<file path="config.mk">
export PLATFORM = ihp-sg13g2
export DESIGN_NAME = btb_repair_scheduler
export DESIGN_NICKNAME = d
export VERILOG_FILES = /design/src/rtl/btb_repair_scheduler.sv
export SDC_FILE = /design/constraint.sdc
export NUM_CORES = 1
export LEC_CHECK = 0
export BUFFER_PORTS_ARGS = -buffer_cell sg13g2_buf_2
export CORE_AREA = 24 24 282 285
export CTS_BUF_LIST = sg13g2_buf_2
export CTS_CLUSTER_DIAMETER = 150
export DETAILED_ROUTE_END_ITERATION = 16
export DIE_AREA = 0 0 306 309
export GPL_TIMING_DRIVEN = 0
export MAX_ROUTING_LAYER = Metal4
export PLACE_DENSITY = 0.73
export SETUP_SLACK_MARGIN = 0.1
export SLEW_MARGIN = 5
export SYNTH_ARGS = -nofsm -noshare
export SYNTH_HDL_FRONTEND = slang
export SYNTH_SLANG_ARGS = --single-unit
</file>
<file path="constraint.sdc">
create_clock -name clk -period 3.2 [get_ports clk]
set_input_delay 0.32 -clock clk [delete_from_list [all_inputs] [get_ports clk]]
set_output_delay 0.32 -clock clk [all_outputs]
set_load 0.005 [all_outputs]
</file>
<file path="src/rtl/btb_repair_scheduler.sv">
// btb_repair_scheduler: arbitrates front-end and FIFO-buffered back-end BTB repairs and runs a full-BTB clear sweep
module btb_repair_scheduler #(
  parameter int FIFO_DEPTH = 4,
  parameter int ENTRY_NUM  = 16
) (
  input  logic        clk,
  input  logic        rst,
  input  logic        fe_valid_i,
  input  logic [31:0] fe_vaddr_i,
  input  logic        fe_take_i,
  input  logic [31:0] fe_dest_i,
  input  logic        be_valid_i,
  output logic        be_ready_o,
  input  logic [31:0] be_vaddr_i,
  input  logic        be_take_i,
  input  logic [31:0] be_dest_i,
  input  logic        clr_req_i,
  output logic        clr_busy_o,
  output logic        wr_en_o,
  output logic [31:0] wr_vaddr_o,
  output logic        wr_take_o,
  output logic [31:0] wr_dest_o,
  output logic [7:0]  drop_cnt_o
);
  localparam int AW = $clog2(FIFO_DEPTH);
  localparam int CW = $clog2(ENTRY_NUM) + 2;
  typedef enum logic {IDLE, CLEAR} state_t;
  state_t r_state, w_state_nxt;
  logic [CW-1:0] r_cnt, w_cnt_nxt;
  logic [31:0] r_vaddr_q [FIFO_DEPTH];
  logic        r_take_q  [FIFO_DEPTH];
  logic [31:0] r_dest_q  [FIFO_DEPTH];
  logic [AW:0] r_wptr, r_rptr;
  logic        r_wr_en, r_wr_take;
  logic [31:0] r_wr_vaddr, r_wr_dest;
  logic [7:0]  r_drop;
  logic        w_idle, w_empty, w_full, w_fe_wr, w_pop, w_push, w_drop, w_sweep, w_wr, w_wr_take;
  logic [31:0] w_wr_vaddr, w_wr_dest;
  assign w_idle     = r_state == IDLE;
  assign w_empty    = r_wptr == r_rptr;
  assign w_full     = (r_wptr - r_rptr) == (AW+1)'(FIFO_DEPTH);
  assign w_fe_wr    = w_idle && fe_valid_i && !clr_req_i;
  assign w_pop      = w_idle && !fe_valid_i && !clr_req_i && !w_empty;
  assign w_sweep    = !w_idle && !clr_req_i;
  assign w_drop     = fe_valid_i && (!w_idle || clr_req_i);
  assign be_ready_o = w_idle && !clr_req_i && !w_full;
  assign w_push     = be_valid_i && be_ready_o;
  assign w_wr       = w_fe_wr || w_pop || w_sweep;
  assign clr_busy_o = !w_idle;
  assign wr_en_o    = r_wr_en;
  assign wr_vaddr_o = r_wr_vaddr;
  assign wr_take_o  = r_wr_take;
  assign wr_dest_o  = r_wr_dest;
  assign drop_cnt_o = r_drop;
  always_comb begin
    w_state_nxt = clr_req_i ? CLEAR : (!w_idle && r_cnt != '1) ? CLEAR : IDLE;
    w_cnt_nxt   = w_sweep ? r_cnt + 1'b1 : '0;
    w_wr_vaddr  = w_sweep ? 32'({r_cnt, 2'b00}) : w_fe_wr ? fe_vaddr_i : r_vaddr_q[r_rptr[AW-1:0]];
    w_wr_take   = w_sweep ? 1'b0 : w_fe_wr ? fe_take_i : r_take_q[r_rptr[AW-1:0]];
    w_wr_dest   = w_sweep ? 32'd0 : w_fe_wr ? fe_dest_i : r_dest_q[r_rptr[AW-1:0]];
  end
  always_ff @(posedge clk) begin
    if (w_push) begin
      r_vaddr_q[r_wptr[AW-1:0]] <= be_vaddr_i;
      r_take_q[r_wptr[AW-1:0]]  <= be_take_i;
      r_dest_q[r_wptr[AW-1:0]]  <= be_dest_i;
    end
  end
  always_ff @(posedge clk) begin
    if (rst) begin
      r_state    <= IDLE;
      r_cnt      <= '0;
      r_wptr     <= '0;
      r_rptr     <= '0;
      r_wr_en    <= 1'b0;
      r_wr_vaddr <= '0;
      r_wr_take  <= 1'b0;
      r_wr_dest  <= '0;
      r_drop     <= '0;
    end else begin
      r_state <= w_state_nxt;
      r_cnt   <= w_cnt_nxt;
      r_wr_en <= w_wr;
      if (w_push) r_wptr <= r_wptr + 1'b1;
      if (w_pop) r_rptr <= r_rptr + 1'b1;
      if (w_wr) begin
        r_wr_vaddr <= w_wr_vaddr;
        r_wr_take  <= w_wr_take;
        r_wr_dest  <= w_wr_dest;
      end
      if (w_drop && r_drop != 8'hff) r_drop <= r_drop + 1'b1;
    end
  end
endmodule

</file>
==> impl_summary.txt, run 1 <==
----------------------------------------------------
[Critical path]
  Kind of end point of the critical path ... flip-flop
  Critical Path RT ... ~3.6 ns
  Crit Path Class ... reg2reg
  Max FO, Critical Path ... 8
  Crit start category ... flip-flop
  Data arrival at the endpoint of the critical path ... between 2 and 3 ns

[GRT]
  GRT Overall Usage ... 0.119
  Number of global-route vias before repair ... 12,094
  Largest net degree at the start of global routing ... 9
  Number of antenna violations at the first check in global routing ... 1
  GR Overflow Total ... 0
  First-pass GRT wire length ... around 93 mm

[Power]
  Maximum vdd drop ... 3120 uV
  Power consumption ... just over 9 mW
  Ratio of total power to cell area ... 253 nW/um^2
  LEAKAGE ... about 2100 nW

[Floorplanning]
  Core Footprint ... between 60,000 and 70,000 sq um
  Floorplan die height ... 309 microns
  Die Span X ... slightly above 300 microns
  Starting density of the core ... 0.446
  Die footprint ... about 95,000 sq um
  # IOs ... roughly 210
  Rows ... 68
  Tapcell Cnt ... 0

[Placement]
  Post-Place Cell Area ... between 30,000 and 40,000 sq um
  Global placement routability congestion ... approximately 0.70
  Half-perimeter wire length after placement ... between 50 and 60 mm
  Input/output buffers ... approximately 210

[Cells and area]
  Nets ... slightly above 2,000
  Sequential cell area in the final layout ... around 17,000 sq um
  Post-layout utilization of the core ... 0.548
  Footprint of the multi-input gates ... between 10,000 and 15,000 sq um
  Fill cells ... roughly 3,400
  Area growth from synthesis to layout ... 23.0%
  Area of all placed cells without fillers ... approximately 36,000 sq um
  Fraction of layout instances using a drive strength above 1 ... 0.163

[Clock tree]
  Maximum buffer depth of the clock tree ... 3
  Inserted Clock Buffers ... 53
  Clk slew on worst S/H paths ... 0.09 ns
  Number of gates resized after cts ... 0
  Cell at the root of the clock tree ... buf_2
  Setup bufs post-CTS ... 0
  Number of clock sinks ... approximately 350
  CTS Hold Bufs ... 1
  Worst-Skew Late Latency ... 0.49 ns
  Total number of H-tree levels ... 3
  CTS tree ... built

[Yosys]
  Area share of the leading cell type in the synthesized netlist ... 0.579
  Most common cell in the netlist ... dfrbpq_1
  Yosys cell types ... 31
  Area of the mapped netlist ... just under 30,000 sq um
  Most frequently used flop master after synthesis ... dfrbpq_1
  Sequential element share of the synthesized area ... 0.579
  Total of flip-flops plus latches after synthesis ... about 350
  Cell types with the largest area share after synthesis ... dfrbpq_1, mux2_1, mux4_1
  Per-instance average area after synthesis ... ~25 sq um
  Top cell types by occurrence after synthesis ... dfrbpq_1, mux2_1, nand3_1, a21oi_1, mux4_1
  Gate count of the mapped netlist ... around 1,200
  Synth area leader ... dfrbpq_1
  YS warnings ... 1

[Timing]
  Setup-failing EPs final ... 0
  Number of max-fanout violations in the final report ... 0
  Fin Setup TNS ... 0 ns
  Tmin final ... about 2.3 ns
  Final Cycle Share ... 0.720
  Headroom to the max-slew limit ... 0.813
  Peak clock frequency supported by timing ... between 0.4 and 0.5 GHz
  Final count of pins violating max slew ... 0
  Clock Skews ... 0.0293 ns
  Worst-margin pin slew ... around 0.47 ns
  RSZ-0062 raised after global routing ... no
  Final Hold Violating Endpoints ... 0
  Fin Hold WS ... ~0.059 ns

[Route]
  # DRC ... 0
  Drt initial violations ... between 400 and 500
  Router iterations before antenna repair ... 5
  Via count ... ~11,000
  Routed length per placed instance ... 32.8 microns
  Routed vias/inst ... about 5.8
  Post-route ant nets ... 0
  Final routed wirelength across all metal layers ... around 64 mm

[Worst hold path]
  Worst min-delay path class ... in2reg

[Run status]
  Result of the run ... finished, final reports clean

[Flow run]
  Max capacitance violation total ... 0

----------------------------------------------------
## area by class of cell
| class | count | area share |
|---|---|---|
| sequential | 349 | 0.471 |
| timing repair buffer | 371 | 0.103 |
| inverter | 7 | 0.00105 |
| tie | 349 | 0.0698 |
| antenna | 1 | 0.000150 |
| multi-input combinational | 707 | 0.307 |
| buffer | 103 | 0.0338 |
| clock buffer | 57 | 0.0142 |
| clock inverter | 1 | 0.000300 |
## logic make-up after synthesis
kind of cell / Yosys count / synth area share
other cells: 1 / 0.000246
simple gates: 214 / 0.0686
mux: 328 / 0.246
buf+inv: 110 / 0.0428
compound gates: 156 / 0.0592
xor+xnor: 9 / 0.00442
flops: 349 / 0.579
## through the flow
step	setup WS, ns	instances
after floorplan	1.85	1515
after global placement	1.51	1723
after detailed placement	0.847	1814
after CTS	0.835	1873
after global routing	0.711	1945
final	0.897	1945
## final timing paths
kind	cells after the start	slack (ns)	from	endpoint
setup / recovery	12	0.90	r_wptr[1]$_SDFFE_PP0P_	r_dest_q[0][11]$_DFFE_PP_
setup reg to reg	12	0.90	r_wptr[1]$_SDFFE_PP0P_	r_dest_q[0][11]$_DFFE_PP_
hold / removal	3	0.06	fe_vaddr_i[20]	wr_vaddr_o[20]$_SDFFE_PP0P_
hold reg to reg	1	0.33	r_vaddr_q[1][9]$_DFFE_PP_	r_vaddr_q[1][9]$_DFFE_PP_
## routing by layer
metal | wire length, microns | GRT usage | part of all wire
Metal2 | 33600 | 0.206 | 0.53
Metal3 | 29000 | 0.141 | 0.45
Metal4 | 1300 | 0.00392 | 0.020
Metal5 | 0 | - | 0
## power breakdown
part | switching (mW) | internal [mW]
registers | 0.212 | 6.63
logic | 0.412 | 0.642
clock network | 0.943 | 0.358
## worst max-delay path, stage by stage, from the launching register on
cell      delay, ns
dfrbpq_1       0.22
buf_8          0.08
xnor2_1        0.15
and3_1         0.17
buf_4          0.10
buf_1          0.16
or4_1          0.14
buf_2          0.09
buf_8          0.08
buf_1          0.34
buf_8          0.18
buf_1          0.26
mux2_1         0.22
## placed cells by master, fill, tap and decap left out, types with 7 or more instances in the layout
cell type	instances
mux4_1	65
a21oi_1	71
tiehi	349
nand3_1	72
dlygate4sd3_1	72
buf_1	147
buf_8	26
nor3_1	7
inv_1	7
nor2_1	26
mux2_1	263
and2_1	59
and3_1	8
o21ai_1	23
a221oi_1	60
buf_2	283
dfrbpq_1	349
nor2b_1	7
## state kept, by name, summed over array words and instances (netlist names), named ones only
| signal | count |
|---|---|
| drop_cnt_o | 8 |
| r_cnt | 6 |
| r_dest_q | 128 |
| r_rptr | 3 |
| r_state | 1 |
| r_take_q | 4 |
| r_vaddr_q | 128 |
| r_wptr | 3 |
| wr_dest_o | 32 |
| wr_en_o | 1 |
| wr_take_o | 1 |
| wr_vaddr_o | 32 |
No activity file was read; power rests on OpenSTA's default activity.
==> run 2: changes to the inputs <==
--- a/config.mk
+++ b/config.mk
@@ -5,15 +5,16 @@
 export SDC_FILE = /design/constraint.sdc
 export NUM_CORES = 1
 export LEC_CHECK = 0
+export ABC_AREA = 1
 export BUFFER_PORTS_ARGS = -buffer_cell sg13g2_buf_2
-export CORE_AREA = 24 24 282 285
+export CORE_AREA = 24 24 297 300
 export CTS_BUF_LIST = sg13g2_buf_2
 export CTS_CLUSTER_DIAMETER = 150
 export DETAILED_ROUTE_END_ITERATION = 16
-export DIE_AREA = 0 0 306 309
+export DIE_AREA = 0 0 321 324
 export GPL_TIMING_DRIVEN = 0
 export MAX_ROUTING_LAYER = Metal4
-export PLACE_DENSITY = 0.73
+export PLACE_DENSITY = 0.74
 export SETUP_SLACK_MARGIN = 0.1
 export SLEW_MARGIN = 5
 export SYNTH_ARGS = -nofsm -noshare
==> constraint.sdc (replaced) <==
create_clock -name clk -period 1.9 [get_ports clk]
set_input_delay 0.19 -clock clk [delete_from_list [all_inputs] [get_ports clk]]
set_output_delay 0.19 -clock clk [all_outputs]
set_load 0.005 [all_outputs]
==> run 2 against run 1 <==
Effect of this change:
- synthesized area grew 13%
- non-clock buffer count is 195 higher
- combinational power rose by 120%
- global-route usage grew 3.1 points
- hold slack worse by 0.0026 ns
- synthesized cell count grew 88%
- clock skew shrank 0.0044 ns
- sequential cell count unchanged
- critical path type unchanged
- largest cell class unchanged
==> impl_summary.txt, run 2 <==
----------------------------------------------------
[Run status]
  Result of the run ... finished, final reports clean

[Cells and area]
  Fraction of layout instances using a drive strength above 1 ... 0.143
  Leading cell type in the layout, fill and taps excluded ... nand2_1
  Area growth from synthesis to layout ... 25.2%
  Nets ... between 3,000 and 4,000
  Post-layout utilization of the core ... 0.561
  Final standard cell count with taps included and fillers excluded ... about 3,100
  Area of all placed cells without fillers ... 41,600 sq um
  Commonest non-fill, non-tap cells in the layout ... nand2_1, buf_2, dfrbpq_1, tiehi, nand3_1

[Placement]
  Global placement routability congestion ... a little under 0.7
  Half-perimeter wire length after placement ... ~70 mm
  Input/output buffers ... 210
  Cell count after placement ... a little under 3,000
  Post-Place Cell Area ... 38,800 sq um
  Placement Setup Slack ... -0.277 ns

[Timing]
  Final Cycle Share ... 0.902
  Number of max-fanout violations in the final report ... 0
  Setup-failing EPs final ... 0
  Headroom to the max-slew limit ... 0.847
  Tmin final ... around 1.7 ns
  Clock Skews ... between 0.02 and 0.025 ns
  Worst-margin pin slew ... about 0.38 ns
  Final count of pins violating max slew ... 0
  Peak clock frequency supported by timing ... slightly below 0.6 GHz
  RSZ-0062 raised after global routing ... no
  Final setup slack of the worst path ... 0.186 ns
  Final Hold Violating Endpoints ... 0

[Yosys]
  Total of flip-flops plus latches after synthesis ... 349
  Cell types with the largest area share after synthesis ... dfrbpq_1, nand2_1, nand3_1
  Per-instance average area after synthesis ... 15.1 sq um
  Synthesized-area fraction occupied by and/or/nand/nor cells ... 0.333
  Gate count of the mapped netlist ... 2,198
  Area share of the leading cell type in the synthesized netlist ... 0.515
  Parity-gate share of the synthesized area counting xor and xnor cells ... 0.00349
  Complex-gate fraction of the synthesized area ... 0.0621
  Combinational family with the most area after synthesis ... simple AND/OR/NAND/NOR gates
  Yosys cell types ... 29
  Most common cell in the netlist ... nand2_1
  Synth area leader ... dfrbpq_1
  YS warnings ... 1
  Most frequently used flop master after synthesis ... dfrbpq_1
  Portion of netlist area occupied by mux cells ... 0
  Top cell types by occurrence after synthesis ... nand2_1, dfrbpq_1, nand3_1, nand2b_1, o21ai_1
  Sequential element share of the synthesized area ... 0.515
  Area of the mapped netlist ... 33,200 sq um

[Clock tree]
  Clk slew on worst S/H paths ... about 0.1 ns
  Total number of H-tree levels ... 3
  Inserted Clock Buffers ... 53
  Worst-Skew Late Latency ... between 0.5 and 0.6 ns
  Cell at the root of the clock tree ... buf_2
  CTS tree ... built
  Maximum buffer depth of the clock tree ... 3
  Number of clock sinks ... between 300 and 400

[Critical path]
  Data arrival at the endpoint of the critical path ... between 2 and 2.5 ns
  Kind of end point of the critical path ... flip-flop
  Max FO, Critical Path ... 8
  Critical Path RT ... between 2 and 2.5 ns
  Crit start category ... flip-flop
  Reg-to-reg slack, setup ... approximately 0.19 ns
  Crit Path Class ... reg2reg

[GRT]
  GRT Overall Usage ... 0.151
  Number of global-route vias before repair ... 17,589
  GR Overflow Total ... 0
  Largest net degree at the start of global routing ... 9
  First-pass GRT wire length ... roughly 130 mm
  Number of antenna violations at the first check in global routing ... 1

[Route]
  Router iterations before antenna repair ... 5
  Routed vias/inst ... around 5.6
  Via count ... ~17,000
  Drt initial violations ... 1,305
  Post-route ant nets ... 0
  Routed length per placed instance ... 28.7 microns
  Final routed wirelength across all metal layers ... roughly 90 mm
  # DRC ... 0

[Floorplanning]
  Rows ... 72
  Starting density of the core ... 0.448
  Die footprint ... ~100,000 sq um
  Die Span X ... between 300 and 400 microns
  # IOs ... 211
  Core Footprint ... between 70,000 and 80,000 sq um
  Floorplan die height ... 324 microns
  Tapcell Cnt ... 0

[Power]
  LEAKAGE ... around 2200 nW
  Maximum vdd drop ... roughly 6300 uV
  Ratio of total power to cell area ... 380 nW/um^2

[Flow run]
  Max capacitance violation total ... 0

[Worst hold path]
  Worst min-delay path class ... in2reg

----------------------------------------------------
-- run 2: kinds of logic (layout without fill, tap and decap cells) --
kind of cell    after synthesis  in the layout
compound gates              227            227
xor+xnor                      8              8
buf+inv                     260            820
flops                       349            349
other cells                   1            350
simple gates               1353           1353
-- run 2: worst paths after layout --
kind / to / cells after the start / start
worst min register to register: r_vaddr_q[0][9]$_DFFE_PP_ / 2 / r_vaddr_q[0][9]$_DFFE_PP_
worst max register to register: wr_vaddr_o[4]$_SDFFE_PP0P_ / 12 / flip-flop
worst min-delay path: wr_take_o$_SDFFE_PP0P_ / 5 / fe_take_i
worst max-delay path: wr_vaddr_o[4]$_SDFFE_PP0P_ / 12 / flip-flop
-- run 2: metrics by stage --
step	TNS (ns)	hold slack, ns	total power, mW
4_1_cts	0	0.00354	15.8
5_1_grt	0	0.0243	16.4
3_5_place_dp	-12.32	0.276	13.6
3_3_place_gp	0	0.273	13.4
2_1_floorplan	0	0.262	12.8
6_report	0	0.0567	15.8
-- run 2: report_power, final --
part	switching, mW	internal [mW]
Clock	1.67	0.603
Sequential	0.293	11.0
Combinational	1.19	1.09
-- run 2: area by class of cell --
class | count | area [sq um]
repair buffers | 502 | 5310
plain buffers | 167 | 2360
flip-flops and latches | 349 | 17100
clock inverters | 1 | 10.9
fillers | 4253 | 32600
multi-input cells | 1588 | 13300
tie cells | 349 | 2530
clock buffers | 57 | 517
inverters | 93 | 523
diodes | 1 | 5.44
-- run 2: timing repair --
action                                  CTS  global route
hold buffers                            129             4
pin swaps                                 0             2
gates resized for setup                   8            33
endpoints found under the hold margin   329             4
endpoints found under the setup margin  168           201
setup buffers                             0             3
-- run 2: routing by layer --
layer / routed length (microns) / global-route usage / up-vias
Metal1: - / - / 8762
Metal5: 0 / - / -
Metal4: 3930 / 0.000684 / 0
Metal2: 45700 / 0.270 / 7974
Metal3: 39400 / 0.175 / 570
-- run 2: worst max-delay path, cell delays in order, from the launching register on --
cell and delay, ns:
dfrbpq_1 0.20, buf_2 0.08, inv_2 0.11, buf_2 0.13
buf_2 0.17, buf_2 0.13, buf_1 0.20, nand2_1 0.10
nand3_1 0.05, nand3_1 0.18, nand2_1 0.08, o21ai_1 0.06
a21oi_1 0.07
==> run 3: changes to the inputs <==
==> constraint.sdc (replaced) <==
create_clock -name clk -period 1.9 [get_ports clk]
set_input_delay 0 -clock clk [delete_from_list [all_inputs] [get_ports clk]]
set_output_delay 0 -clock clk [all_outputs]
set_load 0.005 [all_outputs]
==> run 3 against run 2 <==
Effect of this change:
- die area stayed put
- critical endpoint is now r_dest_q[0][15]$_DFFE_PP_
- clock power hardly changed
- hold slack lost 0.0036 ns
- largest power group unchanged
- sequential cell count stayed put
- cell count increased by 1.2%
- maximum frequency increased by 1.7%
==> impl_summary.txt, run 3 (synthesis gave the netlist of run 2 again) <==
----------------------------------------------------
[Clock tree]
  Inserted Clock Buffers ... 53
  CTS tree ... built
  Total number of H-tree levels ... 3
  Maximum buffer depth of the clock tree ... 3
  Number of clock sinks ... 349
  Cell at the root of the clock tree ... buf_2
  Worst-Skew Late Latency ... roughly 0.53 ns
  Clk slew on worst S/H paths ... ~0.1 ns

[Timing]
  Peak clock frequency supported by timing ... between 0.5 and 0.6 GHz
  Tmin final ... 1.68 ns
  Final count of pins violating max slew ... 0
  Worst-margin pin slew ... roughly 0.39 ns
  Number of max-fanout violations in the final report ... 0
  Final Hold Violating Endpoints ... 0
  Final setup slack of the worst path ... 0.215 ns
  RSZ-0062 raised after global routing ... no
  Final Cycle Share ... 0.887
  Clock Skews ... ~0.027 ns
  Headroom to the max-slew limit ... 0.843
  Setup-failing EPs final ... 0

[Critical path]
  Critical-path top delay cell ... buf_1
  Kind of end point of the critical path ... flip-flop
  Largest stage delay on the critical path ... roughly 0.23 ns
  Worst r2r src ... r_wptr[1]$_SDFFE_PP0P_
  Number of cells on the critical path ... 13
  Cells along the critical path ... buf_8 -> xnor2_1 -> nand2_2 -> nor2_2 -> nor4_2 -> buf_4 -> nand2_2 -> buf_8 -> buf_2 -> buf_4 -> buf_1 -> nand2_1 -> nand2_1
  RR Endpoint ... r_dest_q[0][15]$_DFFE_PP_
  CP bufs+invs ... 6
  Reg-to-reg slack, setup ... between 0.2 and 0.25 ns
  Crit Path Class ... reg2reg
  Data arrival at the endpoint of the critical path ... 2.11 ns
  Critical Path Start ... r_wptr[1]$_SDFFE_PP0P_
  Crit-path leading delay family ... buffers and inverters
  Critical Path RT ... between 2 and 2.5 ns
  Cell count of the worst reg-to-reg path ... 13
  Last element of the critical path ... r_dest_q[0][15]$_DFFE_PP_
  Max FO, Critical Path ... 8
  Crit start category ... flip-flop

[Route]
  # DRC ... 0
  Post-route ant nets ... 0
  Final routed wirelength across all metal layers ... between 80 and 90 mm
  Router iterations before antenna repair ... 5
  Routed vias/inst ... about 5.5
  Routed length per placed instance ... ~29 microns
  Drt initial violations ... 1,229
  Via count ... around 17,000

[Cells and area]
  Area of all placed cells without fillers ... 42,200 sq um
  Fraction of layout instances using a drive strength above 1 ... 0.141
  Area growth from synthesis to layout ... 27.1%
  Final standard cell count with taps included and fillers excluded ... approximately 3,100
  Commonest non-fill, non-tap cells in the layout ... nand2_1, buf_2, dfrbpq_1, tiehi, nand3_1
  Leading cell type in the layout, fill and taps excluded ... nand2_1
  Nets ... ~3,300

[Power]
  Internal power contribution ... approximately 13 mW
  Power consumption ... 15.9 mW
  Net switching fraction of the power ... 0.199
  Power spent charging and discharging nets ... 3.17 mW
  Clock network fraction of design power ... 0.143
  Ratio of total power to cell area ... between 300 and 400 nW/um^2
  Sequential share of power ... 0.710
  LEAKAGE ... 2210 nW
  Maximum vdd drop ... between 6000 and 7000 uV
  Comb pwr share ... 0.147

[Run status]
  Result of the run ... finished, final reports clean

[GRT]
  Number of global-route vias before repair ... 17,621
  Largest net degree at the start of global routing ... 9
  GR Overflow Total ... 0
  First-pass GRT wire length ... approximately 130 mm
  GRT Overall Usage ... 0.151
  Number of antenna violations at the first check in global routing ... 1

[Worst hold path]
  Count of cells along the worst hold path ... 4
  Worst min-delay path class ... in2reg

[Placement]
  Input/output buffers ... 210
  Half-perimeter wire length after placement ... around 70 mm
  Cell count after placement ... just under 3,000
  Global placement routability congestion ... roughly 0.69
  Post-Place Cell Area ... about 39,000 sq um
  Placement Setup Slack ... -0.277 ns

[Floorplanning]
  Die Span X ... ~320 microns
  Tapcell Cnt ... 0
  Die footprint ... 104,000 sq um
  # IOs ... 211
  Starting density of the core ... 0.448
  Core Footprint ... approximately 74,000 sq um
  Floorplan die height ... ~320 microns
  Rows ... a little over 70

[Flow run]
  Max capacitance violation total ... 0

----------------------------------------------------
## run 3: power by group through the flow
stage | sequential, mW | combinational [mW] | clock, mW
detailed placement | 11.5 | 2.06 | 0
floorplan | 11.4 | 1.36 | 0
CTS | 11.3 | 2.26 | 2.26
global route | 11.3 | 2.59 | 2.54
finish | 11.3 | 2.33 | 2.28
global placement | 11.5 | 1.94 | 0
## run 3: final cells by class
class | instances | area (sq um)
antenna | 1 | 5.44
buffer | 167 | 2360
multi-input combinational | 1588 | 13300
fill | 4203 | 32000
clock buffer | 57 | 517
inverter | 93 | 523
clock inverter | 1 | 10.9
timing repair buffer | 539 | 5920
tie | 349 | 2530
sequential | 349 | 17100
## run 3: through the flow
step                      setup TNS (ns)  hold slack (ns)   util
after floorplan                        0            0.109      -
after global placement                 0            0.190  0.507
after detailed placement          -12.19            0.196  0.523
after CTS                              0          0.00419  0.560
after global routing                   0        -0.000551  0.569
final                                  0           0.0531  0.569
## run 3: worst min-delay path by stage
stage | startpoint | slack (ns) | endpoint
after floorplan | be_dest_i[0] | 0.11 | r_dest_q[0][0]$_DFFE_PP_
after global placement | rst | 0.19 | drop_cnt_o[5]$_SDFFE_PP0P_
after detailed placement | be_dest_i[13] | 0.20 | r_dest_q[0][13]$_DFFE_PP_
after CTS | be_vaddr_i[18] | 0.004 | r_vaddr_q[2][18]$_DFFE_PP_
after global routing | be_vaddr_i[12] | -0.0006 | r_vaddr_q[0][12]$_DFFE_PP_
final | be_vaddr_i[23] | 0.05 | r_vaddr_q[0][23]$_DFFE_PP_
## run 3: worst reg2reg max path: cells and delay by family (launching register included)
family                 cells  stage delay [ns]
buffers and inverters      6             0.81
AND/OR/NAND/NOR            6             0.41
flip-flops                 1             0.22
XOR/XNOR                   1             0.13
## run 3: timing repair
action | 4_1_cts | 5_1_grt
gates resized for setup | 8 | 33
pin swaps | 0 | 2
endpoints found under the hold margin | 344 | 68
setup endpoints to repair | 168 | 201
hold buffers | 137 | 33
setup buffers | 0 | 3
gates cloned | 0 | 0
## run 3: metal layers
metal,global-route usage,wire length (microns),up-vias
Metal2,0.271,46400,8004
Metal4,0.000684,3800,0
Metal1,-,-,8835
Metal5,-,0,-
Metal3,0.175,39400,562
